`src/rtl/spi_mst_ctrl.sv`:
```
// SPI bus master with a 128-bit transmit/receive window behind a small control/status
// register pair. Word size, scl polarity/phase and scl rate are fixed at build time.
module spi_mst_ctrl #(
  parameter int MODE_16B = 0,
  parameter int CPOL     = 0,
  parameter int CPHA     = 0,
  parameter int CLK_DIV  = 4
) (
  input  logic         clk,
  input  logic         rst,
  input  logic [127:0] mst_wfifo,
  input  logic [7:0]   mst_ctrl,
  output logic [127:0] mst_rfifo,
  output logic [7:0]   mst_status,
  output logic         scl,
  output logic         ss,
  output logic         mosi,
  input  logic         miso
);

  typedef enum logic [1:0] {IDLE, SETUP, XFER, HOLD} state_t;

  localparam logic       SCL_IDLE = (CPOL != 0);
  localparam logic       PHASE1   = (CPHA != 0);
  localparam logic [7:0] DIV_LAST = 8'(CLK_DIV - 1);

  state_t       state, state_nxt;
  logic [7:0]   div_cnt;
  logic [8:0]   edge_cnt;
  logic [8:0]   edge_total;
  logic [8:0]   len_ext;
  logic [127:0] tx_sh;
  logic [3:0]   len_q;
  logic         busy, done;
  logic         start_q, start_prev;
  logic         div_done, start_rise;
  logic         lead, smp_edge, drv_edge;
  logic         do_start, do_edge, do_finish;
  logic [6:0]   rx_idx;
  logic         unused_ctrl;

  assign unused_ctrl = ^mst_ctrl[6:4];

  assign div_done   = (div_cnt == DIV_LAST);
  assign start_rise = start_q & ~start_prev;
  assign len_ext    = 9'(len_q) + 9'd1;

  // Total scl edges for the latched length: two per bit, capped at 128 bits.
  always_comb begin
    if (MODE_16B != 0) begin
      edge_total = (len_q > 4'd7) ? 9'd256 : (len_ext << 5);
    end else begin
      edge_total = len_ext << 4;
    end
  end

  // Even edge count means the next edge leaves the idle level (leading edge).
  assign lead     = ~edge_cnt[0];
  assign rx_idx   = 7'd127 - edge_cnt[7:1];
  assign smp_edge = do_edge & (lead ^ PHASE1);
  assign drv_edge = do_edge & (PHASE1 ? lead
                                      : (~lead & (edge_cnt != (edge_total - 9'd1))));

  // NOTE: every signal written here gets a default first, so no path leaves it
  // unassigned and no latch is inferred.
  always_comb begin
    state_nxt = state;
    do_start  = 1'b0;
    do_edge   = 1'b0;
    do_finish = 1'b0;
    case (state)
      IDLE: begin
        if (start_rise) begin
          state_nxt = SETUP;
          do_start  = 1'b1;
        end
      end
      SETUP: begin
        if (div_done) begin
          state_nxt = XFER;
          do_edge   = 1'b1;
        end
      end
      XFER: begin
        if (div_done) begin
          if (edge_cnt == edge_total) begin
            state_nxt = HOLD;
          end else begin
            do_edge = 1'b1;
          end
        end
      end
      HOLD: begin
        if (div_done) begin
          state_nxt = IDLE;
          do_finish = 1'b1;
        end
      end
      default: state_nxt = IDLE;
    endcase
  end

  // NOTE: sequential state uses non-blocking assignments so every register
  // samples pre-edge values regardless of statement order.
  always_ff @(posedge clk or posedge rst) begin
    if (rst) begin
      state <= IDLE;
    end else begin
      state <= state_nxt;
    end
  end

  always_ff @(posedge clk or posedge rst) begin
    if (rst) begin
      start_q    <= 1'b0;
      start_prev <= 1'b0;
      div_cnt    <= 8'd0;
      edge_cnt   <= 9'd0;
    end else begin
      start_q    <= mst_ctrl[7];
      start_prev <= start_q;
      if (state == IDLE || div_done) begin
        div_cnt <= 8'd0;
      end else begin
        div_cnt <= div_cnt + 8'd1;
      end
      if (do_start) begin
        edge_cnt <= 9'd0;
      end else if (do_edge) begin
        edge_cnt <= edge_cnt + 9'd1;
      end
    end
  end

  always_ff @(posedge clk or posedge rst) begin
    if (rst) begin
      len_q <= 4'd0;
      busy  <= 1'b0;
      done  <= 1'b0;
      ss    <= 1'b1;
      scl   <= SCL_IDLE;
    end else begin
      if (do_start) begin
        len_q <= mst_ctrl[3:0];
        busy  <= 1'b1;
        done  <= 1'b0;
        ss    <= 1'b0;
      end
      if (do_edge) begin
        scl <= ~scl;
      end
      if (do_finish) begin
        busy <= 1'b0;
        done <= 1'b1;
        ss   <= 1'b1;
        scl  <= SCL_IDLE;
      end
    end
  end

  // Phase 0 presents bit 127 together with ss falling, so the shifter is
  // preloaded one bit ahead; phase 1 waits for the first leading edge.
  always_ff @(posedge clk or posedge rst) begin
    if (rst) begin
      tx_sh <= '0;
      mosi  <= 1'b0;
    end else begin
      if (do_start) begin
        if (PHASE1) begin
          tx_sh <= mst_wfifo;
          mosi  <= 1'b0;
        end else begin
          tx_sh <= {mst_wfifo[126:0], 1'b0};
          mosi  <= mst_wfifo[127];
        end
      end else if (drv_edge) begin
        tx_sh <= {tx_sh[126:0], 1'b0};
        mosi  <= tx_sh[127];
      end
      if (do_finish) begin
        mosi <= 1'b0;
      end
    end
  end

  always_ff @(posedge clk or posedge rst) begin
    if (rst) begin
      mst_rfifo <= '0;
    end else if (do_start) begin
      mst_rfifo <= '0;
    end else if (smp_edge) begin
      mst_rfifo[rx_idx] <= miso;
    end
  end

  assign mst_status = {busy, done, 2'b00, len_q};

endmodule

```
`config.mk`:
```
export PLATFORM = asap7
export DESIGN_NAME = spi_mst_ctrl
export DESIGN_NICKNAME = d
export VERILOG_FILES = /design/src/rtl/spi_mst_ctrl.sv
export SDC_FILE = /design/constraint.sdc
export NUM_CORES = 1
export LEC_CHECK = 0
export BUFFER_PORTS_ARGS = -buffer_cell BUFx2_ASAP7_75t_R
export CAP_MARGIN = 20
export CORE_MARGIN = 1.5
export CORE_UTILIZATION = 30
export CORNER = TC
export DETAILED_ROUTE_END_ITERATION = 6
export GPL_ROUTABILITY_DRIVEN = 0
export PLACE_DENSITY = 0.56
export SLEW_MARGIN = 20
export SYNTH_ARGS = -nofsm -noshare
export SYNTH_HDL_FRONTEND = slang
export SYNTH_SLANG_ARGS = --single-unit
```
`constraint.sdc`:
```
# times in ps, capacitances in fF
create_clock -name clk -period 1660 [get_ports clk]
set_clock_uncertainty 15 [all_clocks]
set_input_delay 83 -clock clk [delete_from_list [all_inputs] [get_ports clk]]
set_output_delay 83 -clock clk [all_outputs]
set_load 0.5 [all_outputs]
```
---- Word level (Yosys, flattened, before mapping) ----
Cells that the tools add are included.
word-level totals
  register bits ........................... 286
  output and inout bits ................... 139
  word-level logic and storage cells ...... 80
operators by class
  add/sub/neg operators ................... 5
  magnitude comparators ................... 2
  equality and inequality tests ........... 11
  mux-type cells .......................... 32
  bitwise logic cells ..................... 7
  reductions and logical operators ........ 10
operator list
  operator                                                     count
  2-to-1 mux 128 bit                                           4
  bitwise mux 128 bit                                          1
  2-to-1 mux 9 bit                                             2
  2-to-1 mux 1 bit                                             16
  2-to-1 mux 2 bit                                             5
  != test 2 bit (second input constant)                        5
  nonzero test 2 bit                                           5
  adder 9 x 1 -> 9 bit (second input constant)                 1
  equality test 9 bit                                          1
  != test 9 bit                                                1
  subtractor 9 x 1 -> 9 bit (second input constant)            1
  adder 8 x 1 -> 8 bit (second input constant)                 1
  equality test 8 x 2 -> 1 bit (second input constant)         1
  less-than comparator 7 x 8 -> 1 bit (second input constant)  1
  2-to-1 mux 8 bit                                             1
  case mux 2 bit (4 select lines)                              1
  demux 1 bit (select 7 bit)                                   1
  >= comparator 7 x 1 -> 1 bit (second input constant)         1
  subtractor 7 bit (first input constant)                      1
  adder 4 x 1 -> 5 bit (second input constant)                 1
  AND reduction 5 bit                                          1
  AND 1 bit                                                    4
  equality test 2 bit (second input constant)                  2
  inverter 1 bit                                               3
  other kinds (6)                                              6

---- Logic depth before layout (Yosys ltp) ----
Gate-level depths: netlist of the first run.
  word-level depth ........................ 9
  mapped depth ............................ 10
  gate-level depth less buffers ........... 6

---- Worst setup path after synthesis of the first run ----
Ideal clock, no wire load.
  path kind ............................... register to register
  start ................................... register state[1]
  end ..................................... register mosi
  data arrival time ....................... 305.8 ps
  data required time ...................... 1624.4 ps
  setup slack ............................. 1318.7 ps
  stages on the path, launching flop included .. 10
  path buffers ............................ 3
  path through ............................ DFFASRHQNx1 -> INVx1 -> NAND2x1 -> AO211x2 -> BUFx3 -> NOR2x2 -> BUFx3 -> BUFx6f -> OAI21x1 -> AND3x1
between the ends
  longest elaborated chain between the ends .. 4
  elaborated cells between the ends (all ways) .. 11
  classes of those cells .................. eq/ne: 3; mux: 5; bitwise: 1; reduce/logical: 2
ends and longest elaborated chain
  item                                                                 line     source
  start, declared                                                      27       state_t state, state_nxt;
  start signal, assigned                                               109      state <= state_nxt;
  equality test 2 bit (tied with other cells)                          71       case (state)
  case mux 1 bit (2 select lines) or 2-to-1 mux 1 bit (tied branches)  71
  AND 1 bit or 2-to-1 mux 1 bit (tied branches)                        61, 168
  nonzero test 3 bit (no line) or 2-to-1 mux 1 bit (tied branches)     --
  end signal, assigned                                                 174      mosi <= mst_wfifo[127];
  end signal, assigned                                                 178      mosi <= tx_sh[127];
  end, declared                                                        17       output logic mosi,
Several ways; a longest one is shown, not always the timed one.
A chain may end at the register's enable or synchronous reset.

---- Final worst setup path of the first run ----
  start ................................... register edge_cnt[1]
  end ..................................... register mst_rfifo[83]
between the ends
  longest elaborated chain between the ends .. 8
  elaborated cells between the ends (all ways) .. 15
  classes of those cells .................. add/sub: 1; order compare: 2; eq/ne: 1; mux: 8; bitwise: 1; reduce/logical: 2
ends and longest elaborated chain
  item                                                                                                       line  source
  start, declared                                                                                            29    logic [8:0] edge_cnt;
  start signal, assigned                                                                                     130   edge_cnt <= edge_cnt + 9'd1;
  subtractor 7 bit                                                                                           59    assign rx_idx = 7'd127 - edge_cnt[7:1];
  less-than comparator 7 x 8 -> 1 bit (implied by the code) or >= comparator 7 x 1 -> 1 bit (tied branches)  192   mst_rfifo[rx_idx] <= miso;
  logical AND 1 bit (implied by the code)                                                                    192
  2-to-1 mux 1 bit (implied by the code)                                                                     192
  demux 1 bit (select 7 bit)                                                                                 192
  bitwise mux 128 bit                                                                                        192
  2-to-1 mux 128 bit                                                                                         191   end else if (smp_edge) begin
  2-to-1 mux 128 bit                                                                                         189   end else if (do_start) begin
  end signal, assigned by index                                                                              192
  end, declared                                                                                              13    output logic [127:0] mst_rfifo,
Several ways; a longest one is shown, not always the timed one. The select of a mux whose other input is x is not followed.

==> flow_metrics.env, run 1 <==
export IMPL_status="finished, violations left"
export IMPL_violations="negative hold slack"
export IMPL_synth_top_cells_by_area="DFFASRHQNx1 45%, OA21x2 10%, AOI211x1 9.4%"
export IMPL_setup_tns_ps=0
export IMPL_maxSlewViolCount=0
export IMPL_min_period_ps=607
export IMPL_synth_seq_cells=285
export IMPL_start_util_pct=30.1
export IMPL_cts_setup_buffers=0
export IMPL_period_share_pct=36.6
export IMPL_rsz0062_at_grt="no"
export IMPL_wl_m4_um=657
export IMPL_rr_endpoint="mst_rfifo[83]"
export IMPL_cpPeakStageDelay_ps=108
export IMPL_setup_viol=0
export IMPL_holdWs_ps=-6.08
export IMPL_cp_num_buf_inv=4
export IMPL_place_area_um2=266
export IMPL_routed_wl_um=6410
export IMPL_port_buffers=272
export IMPL_crit_type="flip-flop to flip-flop"
export IMPL_ff_latch_area_um2=108
export IMPL_clockRootBuffer="BUFx8"
export IMPL_cp_max_fo=56
export IMPL_area_growth_pct=21.1
export IMPL_p_leak_nw=222
export IMPL_multi_input_area_um2=109
export IMPL_max_freq_ghz=1.65
export IMPL_hold_class="input port to asynchronous set/reset pin"
export IMPL_tightest_slew_ps=297
export IMPL_reg2reg_from="edge_cnt[1]"
export IMPL_die_w_um=31.2
export IMPL_ys_types=33
export IMPL_cap_violations=0
export IMPL_worstPathCellList="AND4x2 -> INVx1 -> OR4x1 -> OA31x2 -> BUFx6f -> BUFx24 -> BUFx24 -> AOI21x1 -> OA21x2"
export IMPL_cp_start_kind="flip-flop"
export IMPL_relSlewSlack_pct=7.17
export IMPL_drive_above_1_share_pct=38.2
export IMPL_ys_warn_count=1
export IMPL_grt_pass1_vias=16400
export IMPL_slowest_stage="AND4x2"
export IMPL_ys_seq_area_share_pct=45.3
export IMPL_grt_remaining_overflow=0
export IMPL_irDropWorstVdd_uv=928
export IMPL_drtIter0Drc=491
export IMPL_final_antenna_net_count=0
export IMPL_total_power_mw=0.721
export IMPL_startpoint="edge_cnt[1]"
export IMPL_dr_pass1_iters=4
export IMPL_cts_buffers_inserted=19
export IMPL_postCtsHoldBufs=129
export IMPL_yosysTopAreaCellShare_pct=45.3
export IMPL_yosys_area_top_type="DFFASRHQNx1"
export IMPL_vias=18300
export IMPL_rows=104
export IMPL_crit_family="buffers and inverters"
export IMPL_cts_path_max_buffers=3
export IMPL_cts_tree="done"
export IMPL_grt_pass1_wl_um=9550
export IMPL_cp_end_kind="flip-flop"
export IMPL_fillerInstances=3758
export IMPL_grt_usage_pct=7.60
export IMPL_cp_data_arrival_time_ps=664
export IMPL_synthesis_area_um2=239
export IMPL_wl_m3_um=3050
export IMPL_stdcell_area_um2=289
export IMPL_clk_insertion_delay_late_ps=91
export IMPL_cts_clk_slew_worst_paths_ps=17
export IMPL_cp_common_cell="BUFx24"
export IMPL_io_pins=278
export IMPL_r2r_slack_ps=1053
export IMPL_dieArea_um2=974
export IMPL_n_antenna_cell=0
export IMPL_drc=0
export IMPL_final_nets=2331
export IMPL_routed_via_density=7.44
export IMPL_grt_max_degree=129
export IMPL_dp_hpwl_um=4060
export IMPL_finalHoldViolCount=3
export IMPL_clock_sinks=285
export IMPL_die_y_um=31.2
export IMPL_wl_m2_um=2490
export IMPL_ff2ff_path_depth=9
export IMPL_power_density_nw_per_um2=2500
export IMPL_design_core_area_um2=792
export IMPL_wl_per_cell_um=2.60
export IMPL_avgSynthCellArea_um2=0.146
export IMPL_syn_inst=1631
export IMPL_htreeDepth=1
export IMPL_worstPathRequired_ps=1717
export IMPL_cts_resized=0
[cell type report]
cell class	count	area share [%]
tie	287	4.34
clock inverter	9	0.378
timing repair buffer	429	12.7
sequential	285	37.4
clock buffer	24	2.22
tap	261	2.63
multi-input combinational	1002	37.8
inverter	168	2.56
[synthesized netlist by cell type]
library cell / instances
OR5x1: 28
DFFASRHQNx1: 285
OR4x1: 3
BUFx4f: 6
AND3x1: 129
AND4x2: 1
BUFx6f: 10
TIELOx1: 1
NOR2x1: 5
AO31x2: 1
OA31x2: 1
AO211x2: 1
NOR2x2: 1
BUFx3: 26
BUFx2: 132
OAI21x1: 7
AND4x1: 52
TIEHIx1: 1
AOI21x1: 84
OA21x2: 245
AOI211x1: 128
NAND3x1: 1
XOR2x2: 5
AND5x1: 2
OR2x2: 6
OR3x1: 12
OA211x2: 33
AO21x1: 140
NAND2x1: 31
INVx1: 168
XNOR2x2: 5
AND2x2: 79
AO32x1: 2
[through the flow]
stage          utilization, %  hold WS, ps  setup slack [ps]  std cells
6_report                 36.5        -6.08              1053       2465
5_1_grt                  36.5         6.42              1028       2465
4_1_cts                  35.8         8.17              1075       2451
3_5_place_dp             33.6         40.5              1077       2289
3_3_place_gp             33.6         39.4              1085       2289
2_1_floorplan               -         36.9               481       1916
[cell families after synthesis]
group           Yosys count  synth area share, %
compound gates          642                 31.4
flops                   285                 45.3
other cells               2               0.0367
simple gates            350                 13.6
xor+xnor                 10                0.672
buf+inv                 342                 8.97
[state kept, by name (all words and copies together), names as in the netlist, 2 cells and up]
signal,cells
div_cnt,8
edge_cnt,9
len_q,4
mst_rfifo,128
state,2
tx_sh,127
[worst max-delay path by stage]
stage                          endpoint  cells past startpoint
after floorplan                      ss                      1
after global placement    mst_rfifo[84]                      7
after detailed placement  mst_rfifo[84]                      7
after CTS                 mst_rfifo[84]                      7
after global routing      mst_rfifo[55]                      9
final                     mst_rfifo[83]                      9
[cell usage in the layout (no fill, tap or decap), types with 4 or more instances in the layout]
cell / instances
BUFx6f: 7
BUFx2: 402
INVx4: 4
BUFx3: 8
OR2x2: 6
AND3x1: 129
AO21x1: 140
NAND2x1: 31
AND4x1: 52
OA21x2: 245
BUFx16f: 18
XOR2x2: 5
BUFx24: 12
TIEHIx1: 285
AOI211x1: 128
NOR2x1: 5
INVx1: 167
OA211x2: 33
AND2x2: 79
OR3x1: 12
AOI21x1: 84
OAI21x1: 7
XNOR2x2: 5
DFFASRHQNx1: 285
OR5x1: 28
[report_power, final]
group / switching (mW) / internal, mW
clock: 0.0804 / 0.0843
sequential: 0.0367 / 0.229
combinational: 0.143 / 0.148
[worst reg2reg max path: cells and delay by family (launching register included)]
family / cells / stage delay [ps]
buffers and inverters: 4 / 192
AND/OR/NAND/NOR: 2 / 154
AO/OA/AOI/OAI: 3 / 141
flip-flops: 1 / 86
[per-layer routing]
metal  vias to the layer above  part of all wire, %  GRT usage (%)
M7                           -                    0              0
M2                       10500                   39           18.5
M1                        6548                    -              -
M3                        1147                   48           15.0
M4                         183                   10           2.13
M5                           0                  3.3           1.53
M6                           0                    0              0
Power figures use the tool's default switching activity.
==> run 2, diff against run 1 <==
==> constraint.sdc (replaced) <==
# times in ps, capacitances in fF
create_clock -name clk -period 585 [get_ports clk]
set_clock_uncertainty 15 [all_clocks]
set_input_delay 29.25 -clock clk [delete_from_list [all_inputs] [get_ports clk]]
set_output_delay 29.25 -clock clk [all_outputs]
set_load 0.5 [all_outputs]
==> flow_metrics.env, run 2 (synthesis results as in run 1) <==
export IMPL_crit_path_end="tx_sh[6]"
export IMPL_relSlewSlack_pct=8.18
export IMPL_worstPathCellList="INVx1 -> NAND2x1 -> AO211x2 -> BUFx6f -> BUFx24 -> OA21x2 -> AOI211x1 -> AO21x1 -> BUFx2"
export IMPL_port_buffers=272
export IMPL_p_clk_share_pct=21.8
export IMPL_drive_above_1_share_pct=47.7
export IMPL_setup_tns_ps=0
export IMPL_largest_register_ffs=128
export IMPL_finalNonFillerCells=2866
export IMPL_cp_end_kind="flip-flop"
export IMPL_cts_tree="done"
export IMPL_cp_max_fo=75
export IMPL_design_core_area_um2=792
export IMPL_largest_register="mst_rfifo"
export IMPL_rows=104
export IMPL_dp_hpwl_um=4090
export IMPL_rsz0062_at_grt="no"
export IMPL_cts_path_max_buffers=3
export IMPL_crit_type="flip-flop to flip-flop"
export IMPL_rr_endpoint="tx_sh[6]"
export IMPL_grt_pass1_vias=18200
export IMPL_period_share_pct=85.6
export IMPL_cpPeakStageDelay_ps=78
export IMPL_total_power_mw=2.26
export IMPL_clock_sinks=285
export IMPL_final_util_pct=39.9
export IMPL_die_w_um=31.2
export IMPL_power_density_nw_per_um2=7150
export IMPL_place_area_um2=267
export IMPL_cts_clk_slew_worst_paths_ps=16
export IMPL_routed_wl_um=6890
export IMPL_setup_slack_ps=84.2
export IMPL_min_period_ps=501
export IMPL_stdcell_area_um2=316
export IMPL_postCtsHoldBufs=467
export IMPL_htreeDepth=1
export IMPL_pre_cts_slack_ps=137
export IMPL_area_growth_pct=32.4
export IMPL_holdWs_ps=9.59
export IMPL_max_freq_ghz=2.00
export IMPL_io_pins=278
export IMPL_cp_start_kind="flip-flop"
export IMPL_start_util_pct=30.1
export IMPL_startpoint="state[1]"
export IMPL_ff2ff_path_depth=9
export IMPL_status="complete, no violations"
export IMPL_final_cell_mix="803 x BUFx2, 285 x DFFASRHQNx1, 285 x TIEHIx1"
export IMPL_power_frac_comb_pct=44.7
export IMPL_pwr_share_seq_pct=33.5
export IMPL_p_leak_nw=242
export IMPL_n_antenna_cell=0
export IMPL_final_nets=2732
export IMPL_clockRootBuffer="BUFx8"
export IMPL_hold_class="input port to flip-flop"
export IMPL_crit_family="buffers and inverters"
export IMPL_p_sw_share_pct=35.1
export IMPL_reg2reg_from="state[1]"
export IMPL_wl_per_cell_um=2.41
export IMPL_cp_data_arrival_time_ps=565
export IMPL_dieArea_um2=974
export IMPL_worstPathRequired_ps=649
export IMPL_grt_pass1_wl_um=10200
export IMPL_cts_setup_buffers=0
export IMPL_cap_violations=0
export IMPL_cts_buffers_inserted=19
export IMPL_grt_max_degree=130
export IMPL_p_int_mw=1.47
export IMPL_vias=20300
export IMPL_dp_cells=2296
export IMPL_maxSlewViolCount=0
export IMPL_grt_usage_pct=8.05
export IMPL_slowest_stage="DFFASRHQNx1"
export IMPL_final_antenna_net_count=0
export IMPL_r2r_slack_ps=84
export IMPL_cp_num_buf_inv=4
export IMPL_tightest_slew_ps=294
export IMPL_dr_pass1_iters=4
export IMPL_path_depth=9
export IMPL_irDropWorstVdd_uv=2600
export IMPL_drtIter0Drc=578
export IMPL_routed_via_density=7.07
export IMPL_die_y_um=31.2
export IMPL_clk_insertion_delay_late_ps=91
export IMPL_p_switching_mw=0.792
export IMPL_largest_registers="mst_rfifo (128), tx_sh (127), edge_cnt (9)"
export IMPL_grt_remaining_overflow=0
export IMPL_setup_viol=0
export IMPL_drc=0
export IMPL_finalHoldViolCount=0
export IMPL_layout_commonest_cell="BUFx2"
-- run 2: changes by cell type in the layout (fill, tap and decap cells not counted), moves of 2 or more --
| cell | previous run | this run |
|---|---|---|
| BUFx2 | 402 | 803 |
| BUFx24 | 12 | 4 |
| BUFx10 | 3 | 5 |
| BUFx8 | 3 | 10 |
| BUFx3 | 8 | 11 |
| INVx4 | 4 | 0 |
| BUFx16f | 18 | 16 |
| BUFx6f | 7 | 9 |
| INVx3 | 3 | 1 |
-- run 2: power groups by stage --
stage / sequential, mW / clock [mW] / combinational, mW
floorplan: 0.747 / 0 / 0.728
global placement: 0.763 / 0 / 0.773
detailed placement: 0.766 / 0 / 0.781
CTS: 0.755 / 0.500 / 0.983
global route: 0.765 / 0.518 / 1.06
finish: 0.757 / 0.493 / 1.01
-- run 2: area by class of cell --
class	instances	area, um2
flip-flops and latches	285	108
clock inverters	5	0.758
inverters	168	7.45
well taps	261	7.61
clock buffers	28	7.32
tie cells	287	12.6
fillers	3685	476
multi-input cells	1002	109
repair buffers	830	63.1
-- run 2: worst min-delay path, cell delays in order --
cell    delay, ps
BUFx3          38
AND3x1         32
OA21x2         22
-- run 2: per-layer routing --
metal / global-route usage (%) / vias up / routed length, um
M1: - / 7350 / -
M2: 19.2 / 11500 / 2630
M3: 15.9 / 1254 / 3320
M4: 2.51 / 200 / 676
M5: 1.73 / 0 / 268
M6: 0 / 0 / 0
M7: 0 / - / 0
-- run 2: worst min path at each step --
stage          cells after the start            from  slack [ps]             to
2_1_floorplan                      0     mst_ctrl[7]           4        start_q
3_3_place_gp                       1     mst_ctrl[7]          21        start_q
3_5_place_dp                       1     mst_ctrl[7]          20        start_q
4_1_cts                            5   mst_wfifo[20]          -9      tx_sh[21]
5_1_grt                            7  mst_wfifo[127]           6           mosi
6_report                           3            miso          10  mst_rfifo[13]
==> run 3, diff against run 2 <==
--- a/config.mk
+++ b/config.mk
@@ -12,6 +12,7 @@
 export CORNER = TC
 export DETAILED_ROUTE_END_ITERATION = 6
 export GPL_ROUTABILITY_DRIVEN = 0
+export GPL_TIMING_DRIVEN = 0
 export PLACE_DENSITY = 0.56
 export SLEW_MARGIN = 20
 export SYNTH_ARGS = -nofsm -noshare
==> flow_metrics.env, run 3 (synthesis results as in run 1) <==
export IMPL_grt_pass1_vias=19400
export IMPL_postCtsHoldBufs=498
export IMPL_min_path_cells=6
export IMPL_drtIter0Drc=350
export IMPL_final_antenna_net_count=0
export IMPL_p_int_mw=1.50
export IMPL_clk_insertion_delay_late_ps=89
export IMPL_setup_viol=0
export IMPL_cp_data_arrival_time_ps=475
export IMPL_area_growth_pct=36.7
export IMPL_layout_commonest_cell="BUFx2"
export IMPL_gr_usage_m3_pct=18.1
export IMPL_largest_register_ffs=128
export IMPL_use_m2_pct=20.1
export IMPL_stdcell_area_um2=326
export IMPL_relSlewSlack_pct=10.1
export IMPL_cts_path_max_buffers=3
export IMPL_cp_end_kind="flip-flop"
export IMPL_port_buffers=271
export IMPL_worstPathRequired_ps=649
export IMPL_pwr_share_seq_pct=32.8
export IMPL_p_leak_nw=258
export IMPL_rr_endpoint="tx_sh[18]"
export IMPL_rows=104
export IMPL_reg2reg_from="state[1]"
export IMPL_power_density_nw_per_um2=7050
export IMPL_routed_via_density=7.00
export IMPL_irDropWorstVdd_uv=2830
export IMPL_holdWs_ps=9.91
export IMPL_rsz0062_at_grt="no"
export IMPL_grt_pass1_wl_um=11000
export IMPL_grt_busiest_layer="M2"
export IMPL_clockRootBuffer="BUFx8"
export IMPL_tightest_slew_ps=288
export IMPL_crit_type="flip-flop to flip-flop"
export IMPL_cts_clk_slew_worst_paths_ps=20
export IMPL_hp_start="mst_wfifo[42]"
export IMPL_min_period_ps=411
export IMPL_start_util_pct=30.1
export IMPL_grt_util_m4_pct=2.48
export IMPL_p_switching_mw=0.801
export IMPL_cap_violations=0
export IMPL_grt_remaining_overflow=0
export IMPL_grt_max_degree=101
export IMPL_drc=0
export IMPL_place_area_um2=280
export IMPL_wl_per_cell_um=2.45
export IMPL_power_frac_comb_pct=46.5
export IMPL_r2r_slack_ps=174
export IMPL_maxSlewViolCount=0
export IMPL_die_y_um=31.2
export IMPL_max_freq_ghz=2.43
export IMPL_dp_hpwl_um=5070
export IMPL_p_sw_share_pct=34.8
export IMPL_n_antenna_cell=0
export IMPL_ff2ff_path_depth=10
export IMPL_routed_wl_um=7390
export IMPL_status="complete, no violations"
export IMPL_cp_max_fo=10
export IMPL_grt_usage_pct=8.75
export IMPL_cts_setup_buffers=0
export IMPL_dr_pass1_iters=4
export IMPL_final_cell_mix="937 x BUFx2, 285 x DFFASRHQNx1, 285 x TIEHIx1"
export IMPL_cts_tree="done"
export IMPL_clock_sinks=285
export IMPL_vias=21100
export IMPL_largest_register="mst_rfifo"
export IMPL_hold_class="input port to flip-flop"
export IMPL_final_util_pct=41.2
export IMPL_design_core_area_um2=792
export IMPL_finalHoldViolCount=0
export IMPL_total_power_mw=2.30
export IMPL_die_w_um=31.2
export IMPL_p_clk_share_pct=20.7
export IMPL_cp_start_kind="flip-flop"
export IMPL_setup_slack_ps=174
export IMPL_cts_resized=0
export IMPL_final_nets=2880
export IMPL_dieArea_um2=974
export IMPL_drive_above_1_share_pct=50.5
export IMPL_whs_endpoint="tx_sh[43]"
export IMPL_period_share_pct=70.3
export IMPL_cts_buffers_inserted=19
export IMPL_htreeDepth=1
export IMPL_largest_registers="mst_rfifo (128), tx_sh (127), edge_cnt (9)"
export IMPL_pre_cts_slack_ps=198
export IMPL_io_pins=278
==> run 3: worst max path at each step <==
stage	depth (start not counted)	to	slack [ps]	start
after floorplan	1	ss	177	rst
after global placement	2	ss	-17	rst
after detailed placement	9	tx_sh[81]	198	state[1]
after CTS	10	tx_sh[17]	176	state[1]
after global routing	10	tx_sh[14]	159	state[1]
final	10	tx_sh[18]	174	state[1]
==> run 3: critical path, stage by stage (launching register included) <==
cell and delay (ps):
DFFASRHQNx1 78, INVx1 41, NAND2x1 35, AO211x2 36, BUFx3 31, BUFx4f 34
BUFx2 39, OA21x2 29, AOI211x1 10, AO21x1 26, BUFx2 19
==> run 3: power groups by stage <==
stage,logic [mW],clock network [mW],registers (mW)
after global placement,0.838,0,0.762
final,1.07,0.477,0.754
after floorplan,0.728,0,0.747
after detailed placement,0.852,0,0.761
after global routing,1.12,0.501,0.762
after CTS,1.05,0.484,0.753
==> run 3: final cells by class <==
class,count,area [um2]
inverters,168,7.49
well taps,261,7.61
repair buffers,804,59.7
clock inverters,2,0.190
tie cells,287,12.6
plain buffers,174,14.1
fillers,3869,465
flip-flops and latches,285,108
multi-input cells,1002,109
clock buffers,31,7.46
==> run 3: metrics by stage <==
step	setup TNS [ps]	instances
2_1_floorplan	0	1916
3_3_place_gp	-16.6	2448
3_5_place_dp	0	2451
4_1_cts	0	2982
5_1_grt	0	3014
6_report	0	3014
==> run 3: per-layer routing <==
layer	vias up	routed length, um
M5	2	262
M3	1402	3640
M2	11900	2760
M1	7646	-
M6	0	0
M7	-	0
M4	197	730
